`src/rtl/music_sequencer_pkg.sv`:
```
`default_nettype none
// ============================================================================
// Module : music_sequencer_pkg
// Brief  : State encodings, ROM byte fields and duration decode for the
//          music sequencer.
// Rev    : 1.0
// ============================================================================
package music_sequencer_pkg;

    localparam int c_STATE_W = 3;

    localparam logic [c_STATE_W-1:0] c_ST_IDLE  = 3'd0;
    localparam logic [c_STATE_W-1:0] c_ST_FETCH = 3'd1;
    localparam logic [c_STATE_W-1:0] c_ST_WAIT  = 3'd2;
    localparam logic [c_STATE_W-1:0] c_ST_LATCH = 3'd3;
    localparam logic [c_STATE_W-1:0] c_ST_PLAY  = 3'd4;
    localparam logic [c_STATE_W-1:0] c_ST_DONE  = 3'd5;

    localparam int c_DUR_MSB   = 7;
    localparam int c_DUR_LSB   = 5;
    localparam int c_PITCH_MSB = 4;
    localparam int c_PITCH_LSB = 0;

    localparam logic [7:0] c_END_CODE = 8'h00;

    // A zero duration field encodes the longest note, eight units.
    function automatic logic [3:0] dur_units(input logic [2:0] field);
        return (field == 3'd0) ? 4'd8 : {1'b0, field};
    endfunction

endpackage
`default_nettype wire

```
`src/rtl/music_sequencer_edge_detect.sv`:
```
`default_nettype none
// ============================================================================
// Module : edge_detect
// Brief  : Registers an asynchronous level and flags its rising edge for
//          one clock cycle.
// Rev    : 1.0
// ============================================================================
module edge_detect (
    input  logic clk,
    input  logic reset,
    input  logic din,
    output logic pulse
);

    logic r_cur;
    logic r_prev;

    always_ff @(posedge clk) begin
        if (reset) begin
            r_cur  <= 1'b0;
            r_prev <= 1'b0;
        end else begin
            r_cur  <= din;
            r_prev <= r_cur;
        end
    end

    assign pulse = r_cur & ~r_prev;

endmodule
`default_nettype wire

```
`src/rtl/music_sequencer.sv`:
```
`default_nettype none
// ============================================================================
// Module : music_sequencer
// Brief  : Steps through an external music ROM, holding each note for a
//          number of vsync frames given by its duration field.
// Rev    : 1.0
// ============================================================================
module music_sequencer
    import music_sequencer_pkg::*;
#(
    parameter int ADDR_W     = 11,
    parameter int FRAME_MULT = 4,
    parameter int LOOP       = 0
) (
    input  logic              clk,
    input  logic              reset,
    input  logic              play,
    input  logic              stop,
    input  logic              pause,
    input  logic              vsync,
    input  logic [7:0]        rom_data,
    output logic [ADDR_W-1:0] rom_addr,
    output logic [4:0]        note,
    output logic              note_valid,
    output logic              busy,
    output logic              done
);

    logic [c_STATE_W-1:0] r_state;
    logic [c_STATE_W-1:0] w_next;
    logic [ADDR_W-1:0]    r_addr;
    logic [4:0]           r_note;
    logic                 r_note_valid;
    logic [7:0]           r_frames;

    logic                 w_vs_edge;
    logic                 w_tick;
    logic                 w_last_frame;
    logic                 w_is_end;
    logic [4:0]           w_pitch;
    logic [7:0]           w_load;

    edge_detect u_vsync_edge (
        .clk   (clk),
        .reset (reset),
        .din   (vsync),
        .pulse (w_vs_edge)
    );

    assign w_is_end     = (rom_data == c_END_CODE);
    assign w_pitch      = rom_data[c_PITCH_MSB:c_PITCH_LSB];
    assign w_load       = 8'(dur_units(rom_data[c_DUR_MSB:c_DUR_LSB])) * 8'(FRAME_MULT);
    // Frame edges only count while a note is playing and not paused.
    assign w_tick       = w_vs_edge && !pause && (r_state == c_ST_PLAY);
    assign w_last_frame = w_tick && (r_frames == 8'd1);

    always_ff @(posedge clk) begin
        if (reset) begin
            r_state <= c_ST_IDLE;
        end else begin
            r_state <= w_next;
        end
    end

    always_comb begin
        w_next = r_state;
        if (stop) begin
            w_next = c_ST_IDLE;
        end else begin
            case (r_state)
                c_ST_IDLE:  if (play) w_next = c_ST_FETCH;
                c_ST_FETCH: w_next = c_ST_WAIT;
                c_ST_WAIT:  w_next = c_ST_LATCH;
                c_ST_LATCH: begin
                    if (!w_is_end)     w_next = c_ST_PLAY;
                    else if (LOOP != 0) w_next = c_ST_FETCH;
                    else               w_next = c_ST_DONE;
                end
                c_ST_PLAY:  if (w_last_frame) w_next = c_ST_FETCH;
                c_ST_DONE:  w_next = c_ST_IDLE;
                default:    w_next = c_ST_IDLE;
            endcase
        end
    end

    always_comb begin
        busy = (r_state != c_ST_IDLE);
        done = (r_state == c_ST_DONE);
    end

    always_ff @(posedge clk) begin
        if (reset || stop) begin
            r_addr       <= '0;
            r_note       <= '0;
            r_note_valid <= 1'b0;
            r_frames     <= '0;
        end else begin
            case (r_state)
                c_ST_LATCH: begin
                    if (w_is_end) begin
                        // Address returns to 0 for a loop restart and for a clean IDLE.
                        r_addr <= '0;
                        if (LOOP == 0) r_note_valid <= 1'b0;
                    end else begin
                        r_note       <= w_pitch;
                        r_note_valid <= (w_pitch != 5'd0);
                        r_frames     <= w_load;
                    end
                end
                c_ST_PLAY: begin
                    if (w_last_frame) begin
                        r_addr   <= r_addr + ADDR_W'(1);
                        r_frames <= '0;
                    end else if (w_tick) begin
                        r_frames <= r_frames - 8'd1;
                    end
                end
                c_ST_DONE: r_note_valid <= 1'b0;
                default: ;
            endcase
        end
    end

    assign rom_addr   = r_addr;
    assign note       = r_note;
    assign note_valid = r_note_valid;

endmodule
`default_nettype wire

```
`config.mk`:
```
export PLATFORM = asap7
export DESIGN_NAME = music_sequencer
export DESIGN_NICKNAME = d
export VERILOG_FILES = /design/src/rtl/music_sequencer_pkg.sv /design/src/rtl/music_sequencer_edge_detect.sv /design/src/rtl/music_sequencer.sv
export SDC_FILE = /design/constraint.sdc
export NUM_CORES = 1
export LEC_CHECK = 0
export ABC_AREA = 1
export BUFFER_PORTS_ARGS = -buffer_cell BUFx2_ASAP7_75t_R
export CORE_MARGIN = 1
export CORE_UTILIZATION = 52
export CORNER = TC
export DETAILED_ROUTE_END_ITERATION = 10
export HOLD_SLACK_MARGIN = 15.0
export MAX_ROUTING_LAYER = M5
export PLACE_DENSITY = 0.86
export SKIP_CTS_REPAIR_TIMING = 1
export SYNTH_ARGS = -nofsm -noshare
export SYNTH_HDL_FRONTEND = slang
export SYNTH_SLANG_ARGS = --single-unit
```
`constraint.sdc`:
```
# times in ps, capacitances in fF
create_clock -name clk -period 340 [get_ports clk]
set_input_delay 34 -clock clk [delete_from_list [all_inputs] [get_ports clk]]
set_output_delay 34 -clock clk [all_outputs]
set_load 5 [all_outputs]
```
==> flow_metrics.py, run 1 <==
metrics = {
    "route": {
        "wl_per_cell_um": 1.437,
        "final_antenna_net_count": 0,
        "drc_errors": 0,
        "via_per_inst": 5.971,
        "drt_first_pass_iters": 3,
        "drtIter0Drc": 41,
        "vias": 2048,
        "wl_um": 493,
    },
    "yosys": {
        "yosys_warnings": 1,
        "ys_async_sr_fraction_pct": 0,
        "synth_top_area_cell": "DFFHQNx1",
        "syn_area_per_cell_um2": 0.1211,
        "syn_area_um2": 29.19,
        "yosysTopAreaCellShare_pct": 29.97,
        "synth_seq_cells": 30,
        "yosysMostFrequentCell": "NOR2x1",
        "ys.flop_type": "DFFHQNx1",
        "synth_area_leaders": "DFFHQNx1, NOR2x1, NAND2x1, AOI21x1, OAI21x1",
        "synthTopCellsByCount": "NOR2x1, INVx1, NAND2x1, DFFHQNx1, AOI21x1",
        "syn_nets": 255,
        "synth_cells": 241,
        "synth_cell_types": 29,
        "seq_area_frac_synth_pct": 29.97,
    },
    "final_layout": {
        "drive_above_1_share_pct": 30.80,
        "area_growth_pct": 18.33,
        "fillers": 292,
        "fin_cells": 343,
        "fin_util_pct": 63.58,
        "nets": 302,
        "n_antenna_cell": 0,
    },
    "timing": {
        "timing.slew.headroom_pct": 70.67,
        "clock_skew_ps": 5.610,
        "min_period_ps": 280.4,
        "slew_viol_final": 0,
        "setup_violations": 0,
        "worst_slew_pin_slew_ps": 93.86,
        "finalHoldViolCount": 0,
        "post-route-period-util_pct": 82.47,
        "layout_setup_ws_ps": 59.60,
        "holdWs_ps": 18.36,
        "fmax_mhz": 3566,
        "rsz0062_at_grt": "no",
        "setup_tns_ps": 0,
    },
    "global_routing": {
        "grtUsageTotal_pct": 9.308,
        "overflow": 0,
        "grt_max_degree": 14,
        "grt_pass1_vias": 2043,
        "grt_pass1_wl_um": 840,
    },
    "hold_path": {
        "min_from": "rom_data[2]",
        "hold_class": "in2reg",
    },
    "run": {
        "drv_cap": 0,
    },
    "critical_path": {
        "worst-setup-path-type": "reg2reg",
        "arrival_ps": 322,
        "startpoint_type": "flip-flop",
        "worstPathCellList": "AND2x4, NAND2x2, INVx2, NAND2x1, NAND2x2, INVx5, AO21x1, NOR2x2",
        "cp_common_cell": "NAND2x2",
        "cp-end-kind": "flip-flop",
        "r2r_start": "r_state[1]$_SDFFE_PP0P_",
        "required_ps": 381,
        "critPathMaxStageDelay_ps": 72,
        "crit_fanout": 12,
        "cp_slowest_cell": "DFFHQNx1",
        "crit_start": "r_state[1]$_SDFFE_PP0P_",
    },
    "floorplanning": {
        "floorplan.initialDensity_pct": 53.73,
        "rows": 27,
        "die_w_um": 9.492,
        "core_um2": 54.33,
        "dieArea_um2": 90.10,
        "io_pins": 33,
        "dieHeight_um": 9.492,
    },
    "placement": {
        "place_inst": 325,
        "gp_congestion": 0.5562,
        "pre_cts_ws_ps": 59.80,
        "port_buffers": 32,
        "hpwlAfterDp_um": 385.5,
    },
    "clock_tree": {
        "clock_sinks": 30,
        "cts_root_buf": "BUFx2",
        "clkTransAtPathRegs_ps": 33,
        "cts_buffers": 5,
        "cts_tree": "done",
        "clock_path_buffers": 2,
        "htreeDepth": 2,
        "clock_latency_ps": 53,
    },
    "pwr": {
        "power.leakage_nw": 31.05,
        "ir_worst_vdd_mv": 1.716,
        "powerDensity_nw_per_um2": 6137,
    },
    "status": {
        "status": "completed",
    },
}
layout make-up:
cell class                 count  area [um2]  area share (%)
clock buffer                   7      0.8748           2.533
clock inverter                 1     0.07290          0.2111
inverter                      37       1.735           5.023
multi-input combinational    169       18.21           52.72
sequential                    30       8.748           25.33
tap                           54       1.575           4.559
timing repair buffer          45       3.324           9.624
critical path: cells and delay by family, from the launching register on:
kind	cells	cell delay (ps)
buffers and inverters	2	46
flip-flops	1	72
AO/OA/AOI/OAI	1	30
AND/OR/NAND/NOR	5	118
registers in the layout (all words and copies together), names as in the netlist:
register,count
note_valid,1
note,5
u_vsync_edge.r_prev,1
r_state,3
rom_addr,11
r_frames,8
u_vsync_edge.r_cur,1
cell usage in the layout, fill, tap and decap left out, types with 5 or more instances in the layout:
| cell type | count |
|---|---|
| NAND2x1 | 33 |
| BUFx2 | 48 |
| AND2x2 | 7 |
| AO21x1 | 5 |
| DFFHQNx1 | 30 |
| NOR2x2 | 6 |
| NOR2x1 | 38 |
| INVx1 | 33 |
| NOR3x1 | 5 |
| OAI21x1 | 16 |
| AOI21x1 | 20 |
| AOI211x1 | 6 |
| OA21x2 | 8 |
kinds of logic (layout without fill, tap and decap cells):
family / count (synthesis) / count (layout) / share of synthesized area, %
AO/OA/AOI/OAI: 56 / 56 / 22.68
buffers and inverters: 42 / 90 / 7.642
AND/OR/NAND/NOR: 110 / 110 / 38.06
XOR/XNOR: 3 / 3 / 1.648
flip-flops: 30 / 30 / 29.97
worst paths after layout:
path         cells after the start  slack (ps)                             end
max                              8          60        r_frames[5]$_SDFFE_PP0P_
min                              4          18            note[2]$_SDFFE_PP0P_
max reg2reg                      8          60        r_frames[5]$_SDFFE_PP0P_
min reg2reg                      1          57  u_vsync_edge.r_prev$_SDFF_PP0_
per-layer routing:
metal  wire length (um)  track usage, %  share of wire (%)
M6                    0               -                  0
M5                   19           2.351                3.9
M4                   35           2.848                7.1
M7                    0               -                  0
M3                  258           15.01                 52
M2                  181           14.46                 37
where the power goes:
group	total (W)	internal, W	switching, W
registers	0.000105	0.000104	0.000000780
logic	0.0000184	0.00000786	0.0000105
clock network	0.0000884	0.0000481	0.0000403
total	0.000212	0.000160	0.0000516
metrics by stage:
step           area (um2)  total power (W)
3_3_place_gp        32.86        0.0001261
6_report            34.54        0.0002120
5_1_grt             34.54        0.0002164
4_1_cts             33.81        0.0002107
3_5_place_dp        32.86        0.0001263
2_1_floorplan       29.19        0.0001211
Note: power is estimated with default switching activity, not from simulation.
==> run 2: changes to the inputs <==
--- a/config.mk
+++ b/config.mk
@@ -13,7 +13,7 @@
 export DETAILED_ROUTE_END_ITERATION = 10
 export HOLD_SLACK_MARGIN = 15.0
 export MAX_ROUTING_LAYER = M5
-export PLACE_DENSITY = 0.86
+export PLACE_DENSITY = 0.89
 export SKIP_CTS_REPAIR_TIMING = 1
 export SYNTH_ARGS = -nofsm -noshare
 export SYNTH_HDL_FRONTEND = slang
==> constraint.sdc (replaced) <==
# times in ps, capacitances in fF
create_clock -name clk -period 255 [get_ports clk]
set_input_delay 25.5 -clock clk [delete_from_list [all_inputs] [get_ports clk]]
set_output_delay 25.5 -clock clk [all_outputs]
set_load 5 [all_outputs]
==> flow_metrics.py, run 2 (synthesis gave the netlist of run 1 again) <==
metrics = {
    "route": {
        "drc_errors": 0,
        "vias": 2178,
        "final_antenna_net_count": 0,
        "via_per_inst": 5.935,
        "drt_first_pass_iters": 2,
        "drtIter0Drc": 33,
        "wl_per_cell_um": 1.433,
        "wl_um": 526,
    },
    "pwr": {
        "ir_worst_vdd_mv": 1.928,
        "power.leakage_nw": 35.23,
        "power_w": 0.0002701,
        "powerDensity_nw_per_um2": 7379,
    },
    "hold_path": {
        "hold_class": "in2reg",
    },
    "placement": {
        "hpwlAfterDp_um": 406,
        "pre_cts_ws_ps": 7.372,
        "port_buffers": 32,
        "gp_congestion": 0.5585,
        "placed_cell_area_um2": 34.32,
    },
    "final_layout": {
        "regArea_um2": 8.748,
        "drive_above_1_share_pct": 37.06,
        "area_growth_pct": 25.38,
        "fin_util_pct": 67.36,
        "multi_input_area_um2": 18.28,
        "fillers": 289,
        "finalInstanceArea_um2": 36.60,
        "n_antenna_cell": 0,
        "largest_reg_flops": 11,
        "final_common_cell": "BUFx2",
        "nets": 327,
        "final_cell_mix": "BUFx2, NOR2x1, INVx1, NAND2x1, DFFHQNx1",
    },
    "critical_path": {
        "cp_slowest_cell": "DFFHQNx1",
        "cp-end-kind": "flip-flop",
        "r2r_setup_slack_ps": 9,
        "arrival_ps": 283,
        "crit_start": "r_state[2]$_SDFFE_PP0P_",
        "ff2ff_path_depth": 8,
        "required_ps": 292,
        "cp_common_cell": "AOI21x1",
        "worstPathCellList": "INVx3, NAND2x2, INVx2, BUFx3, OA21x2, AOI21x1, NAND2x1, AOI21x1",
        "r2r_start": "r_state[2]$_SDFFE_PP0P_",
        "critPathMaxStageDelay_ps": 69,
        "crit_fanout": 9,
        "startpoint_type": "flip-flop",
        "r2r-end": "r_frames[3]$_SDFFE_PP0P_",
        "worst-setup-path-type": "reg2reg",
        "worstSetupEndpoint": "r_frames[3]$_SDFFE_PP0P_",
    },
    "floorplanning": {
        "dieHeight_um": 9.492,
        "core_um2": 54.33,
        "rows": 27,
        "dieArea_um2": 90.10,
        "floorplan.initialDensity_pct": 53.73,
        "io_pins": 33,
        "die_w_um": 9.492,
    },
    "clock_tree": {
        "clock_latency_ps": 52,
        "cts_root_buf": "BUFx2",
        "cts_buffers": 5,
        "htreeDepth": 2,
        "clock_sinks": 30,
        "cts_tree": "done",
        "clock_path_buffers": 2,
        "clkTransAtPathRegs_ps": 29,
    },
    "global_routing": {
        "grt_pass1_wl_um": 845,
        "overflow": 0,
        "grt_max_degree": 14,
        "grt_pass1_vias": 2023,
        "grtUsageTotal_pct": 9.518,
    },
    "timing": {
        "post-route-period-util_pct": 96.57,
        "fmax_mhz": 4061,
        "setup_tns_ps": 0,
        "finalHoldViolCount": 0,
        "min_period_ps": 246.3,
        "rsz0062_at_grt": "no",
        "layout_setup_ws_ps": 8.736,
        "timing.slew.headroom_pct": 83.79,
        "slew_viol_final": 0,
        "worst_slew_pin_slew_ps": 51.89,
        "setup_violations": 0,
        "clock_skew_ps": 5.601,
    },
    "status": {
        "status": "completed",
    },
    "run": {
        "drv_cap": 0,
    },
}
run 2: worst max-delay path, delay by kind of cell (launching register included):
kind | cells | cell delay (ps)
flip-flops | 1 | 69
AO/OA/AOI/OAI | 3 | 49
AND/OR/NAND/NOR | 2 | 37
buffers and inverters | 3 | 75
run 2: layout make-up:
| type | instances | share of cell area (%) |
|---|---|---|
| clock buffers | 7 | 2.112 |
| well taps | 54 | 4.303 |
| flip-flops and latches | 30 | 23.90 |
| repair buffers | 70 | 14.94 |
| multi-input cells | 169 | 49.96 |
| inverters | 37 | 4.781 |
run 2: how the worst min path moves through the flow:
| stage | startpoint | end | slack (ps) | depth (start not counted) |
|---|---|---|---|---|
| after CTS | reset | u_vsync_edge.r_prev$_SDFF_PP0_ | -16 | 2 |
| after global routing | rom_data[6] | r_frames[3]$_SDFFE_PP0P_ | 18 | 5 |
| final | rom_data[6] | r_frames[3]$_SDFFE_PP0P_ | 18 | 5 |
| after global placement | reset | u_vsync_edge.r_prev$_SDFF_PP0_ | 43 | 2 |
| after floorplan | reset | u_vsync_edge.r_prev$_SDFF_PP0_ | 21 | 1 |
| after detailed placement | reset | u_vsync_edge.r_prev$_SDFF_PP0_ | 44 | 2 |
run 2: stage by stage:
step | hold WS, ps | cells
2_1_floorplan | 21.00 | 241
3_3_place_gp | 43.20 | 341
3_5_place_dp | 43.86 | 341
4_1_cts | -15.57 | 348
5_1_grt | 18.21 | 367
6_report | 17.91 | 367
run 2: metal layers:
metal / vias up / share of wire [%] / global-route usage, % / wire (um)
M5: 0 / 3.2 / 2.351 / 17
M1: 908 / - / - / -
M4: 25 / 7.0 / 2.848 / 37
M3: 94 / 53 / 15.40 / 281
M7: - / 0 / - / 0
M6: 0 / 0 / - / 0
M2: 1151 / 36 / 14.83 / 190
run 2: power breakdown:
part	internal [W]	switching, W	leakage (nW)	total (W)
Sequential	0.000139	0.000000826	6.58	0.000140
Combinational	0.0000129	0.0000152	27.7	0.0000282
Clock	0.0000526	0.0000491	0.955	0.000102
Total	0.000205	0.0000652	35.2	0.000270
==> run 3: changes to the inputs <==
--- a/config.mk
+++ b/config.mk
@@ -6,14 +6,14 @@
 export NUM_CORES = 1
 export LEC_CHECK = 0
 export ABC_AREA = 1
-export BUFFER_PORTS_ARGS = -buffer_cell BUFx2_ASAP7_75t_R
 export CORE_MARGIN = 1
 export CORE_UTILIZATION = 52
 export CORNER = TC
 export DETAILED_ROUTE_END_ITERATION = 10
+export DONT_BUFFER_PORTS = 1
 export HOLD_SLACK_MARGIN = 15.0
 export MAX_ROUTING_LAYER = M5
-export PLACE_DENSITY = 0.89
+export PLACE_DENSITY = 0.81
 export SKIP_CTS_REPAIR_TIMING = 1
 export SYNTH_ARGS = -nofsm -noshare
 export SYNTH_HDL_FRONTEND = slang
==> constraint.sdc (replaced) <==
# times in ps, capacitances in fF
create_clock -name clk -period 230 [get_ports clk]
set_input_delay 23 -clock clk [delete_from_list [all_inputs] [get_ports clk]]
set_output_delay 23 -clock clk [all_outputs]
set_load 5 [all_outputs]
==> flow_metrics.py, run 3 (synthesis gave the netlist of run 1 again) <==
metrics = {
    "timing": {
        "timing.slew.headroom_pct": 67.94,
        "post-route-period-util_pct": 105.1,
        "finalHoldViolCount": 0,
        "holdWs_ps": 24.44,
        "setup_violations": 17,
        "slew_viol_final": 0,
        "fmax_mhz": 4138,
        "min_period_ps": 241.6,
        "clock_skew_ps": 4.423,
        "worst_slew_pin_slew_ps": 102.6,
        "layout_setup_ws_ps": -11.65,
        "rsz0062_at_grt": "yes",
    },
    "global_routing": {
        "grt_pass1_wl_um": 851,
        "overflow": 0,
        "grt_max_degree": 18,
        "grt_pass1_vias": 2058,
        "grtUsageTotal_pct": 9.643,
    },
    "placement": {
        "hpwlAfterDp_um": 413.4,
        "pre_cts_ws_ps": -18.36,
        "gp_congestion": 0.5680,
        "port_buffers": 0,
    },
    "status": {
        "failed_checks": "setup timing",
        "status": "finished with violations",
    },
    "critical_path": {
        "arrival_ps": 278,
        "crit_fanout": 6,
        "crit_start": "r_state[2]$_SDFFE_PP0P_",
        "r2r_start": "r_state[2]$_SDFFE_PP0P_",
        "cp_slowest_cell": "DFFHQNx1",
        "cp-end-kind": "flip-flop",
        "cp_common_cell": "NAND2x1",
        "required_ps": 267,
        "critPathMaxStageDelay_ps": 68,
        "startpoint_type": "flip-flop",
        "worstPathCellList": "INVx3, OR3x2, NAND2x1, NAND2x1, NOR2x2, NAND2x1, AOI21x1",
        "worst-setup-path-type": "reg2reg",
    },
    "floorplanning": {
        "dieArea_um2": 90.10,
        "floorplan.initialDensity_pct": 53.73,
        "core_um2": 54.33,
        "io_pins": 33,
        "rows": 27,
        "die_w_um": 9.492,
        "dieHeight_um": 9.492,
    },
    "final_layout": {
        "final_cell_mix": "BUFx3, NOR2x1, BUFx2",
        "largest_reg_flops": 11,
        "drive_above_1_share_pct": 40.74,
        "area_growth_pct": 32.02,
        "nets": 337,
        "final_common_cell": "BUFx3",
        "n_antenna_cell": 0,
    },
    "route": {
        "drc_errors": 0,
        "wl_m4_um": 32,
        "via_per_inst": 5.852,
        "wl_per_cell_um": 1.471,
        "wl_m3_um": 287,
        "wl_m2_um": 211,
        "drtIter0Drc": 28,
        "final_antenna_net_count": 0,
        "drt_first_pass_iters": 3,
        "vias": 2212,
        "wl_um": 556,
    },
    "hold_path": {
        "hold_class": "in2reg",
        "min_from": "stop",
    },
    "clock_tree": {
        "clock_sinks": 30,
        "clock_path_buffers": 2,
        "clkTransAtPathRegs_ps": 32,
        "clock_latency_ps": 51,
        "cts_root_buf": "BUFx2",
        "cts_tree": "done",
        "htreeDepth": 2,
        "cts_buffers": 5,
    },
    "pwr": {
        "power.leakage_nw": 40.16,
        "ir_worst_vdd_mv": 2.256,
        "powerDensity_nw_per_um2": 7908,
    },
    "run": {
        "drv_cap": 0,
    },
}
run 3: routing by layer:
| metal | track usage [%] | part of all wire (%) |
|---|---|---|
| M2 | 15.21 | 38 |
| M3 | 15.40 | 52 |
| M4 | 2.618 | 5.8 |
| M5 | 2.735 | 4.3 |
| M6 | - | 0 |
| M7 | - | 0 |
run 3: cell type report:
class                      count  area (um2)
multi-input combinational    169       18.63
clock inverter                 1     0.07290
tap                           54       1.575
inverter                      37       1.764
timing repair buffer          80       6.969
clock buffer                   7      0.7727
sequential                    30       8.748
fill                         267       15.79
run 3: worst max-delay path, delay by kind of cell, from the launching register on:
| family | cells | cell delay, ps |
|---|---|---|
| compound gates | 1 | 12 |
| flops | 1 | 68 |
| buf+inv | 1 | 20 |
| simple gates | 5 | 124 |
run 3: worst paths after layout:
kind / endpoint / slack, ps / cells after the start
worst min register to register: note[0]$_SDFFE_PP0P_ / 58 / 1
worst max register to register: rom_addr[4]$_SDFFE_PP0P_ / -12 / 7
worst min-delay path: r_frames[6]$_SDFFE_PP0P_ / 24 / 5
worst max-delay path: rom_addr[4]$_SDFFE_PP0P_ / -12 / 7
run 3: stage by stage:
step | utilization [%] | area (um2) | instances | setup TNS (ps) | total power [W]
floorplan | - | 29.36 | 241 | -68.63 | 0.0001791
CTS | 64.68 | 35.14 | 341 | -165.1 | 0.0002945
detailed placement | 63.12 | 34.29 | 333 | -118.1 | 0.0001833
global route | 70.93 | 38.53 | 378 | -300.0 | 0.0003121
finish | 70.93 | 38.53 | 378 | -141.3 | 0.0003048
global placement | 63.12 | 34.29 | 333 | -69.40 | 0.0001830
run 3: power breakdown:
group          total [W]  leakage (nW)  internal, W  switching [W]
clock network   0.000117          1.03    0.0000601      0.0000573
registers       0.000155          6.58     0.000154    0.000000968
logic          0.0000321          32.5    0.0000152      0.0000168
total           0.000305          40.2     0.000230      0.0000750
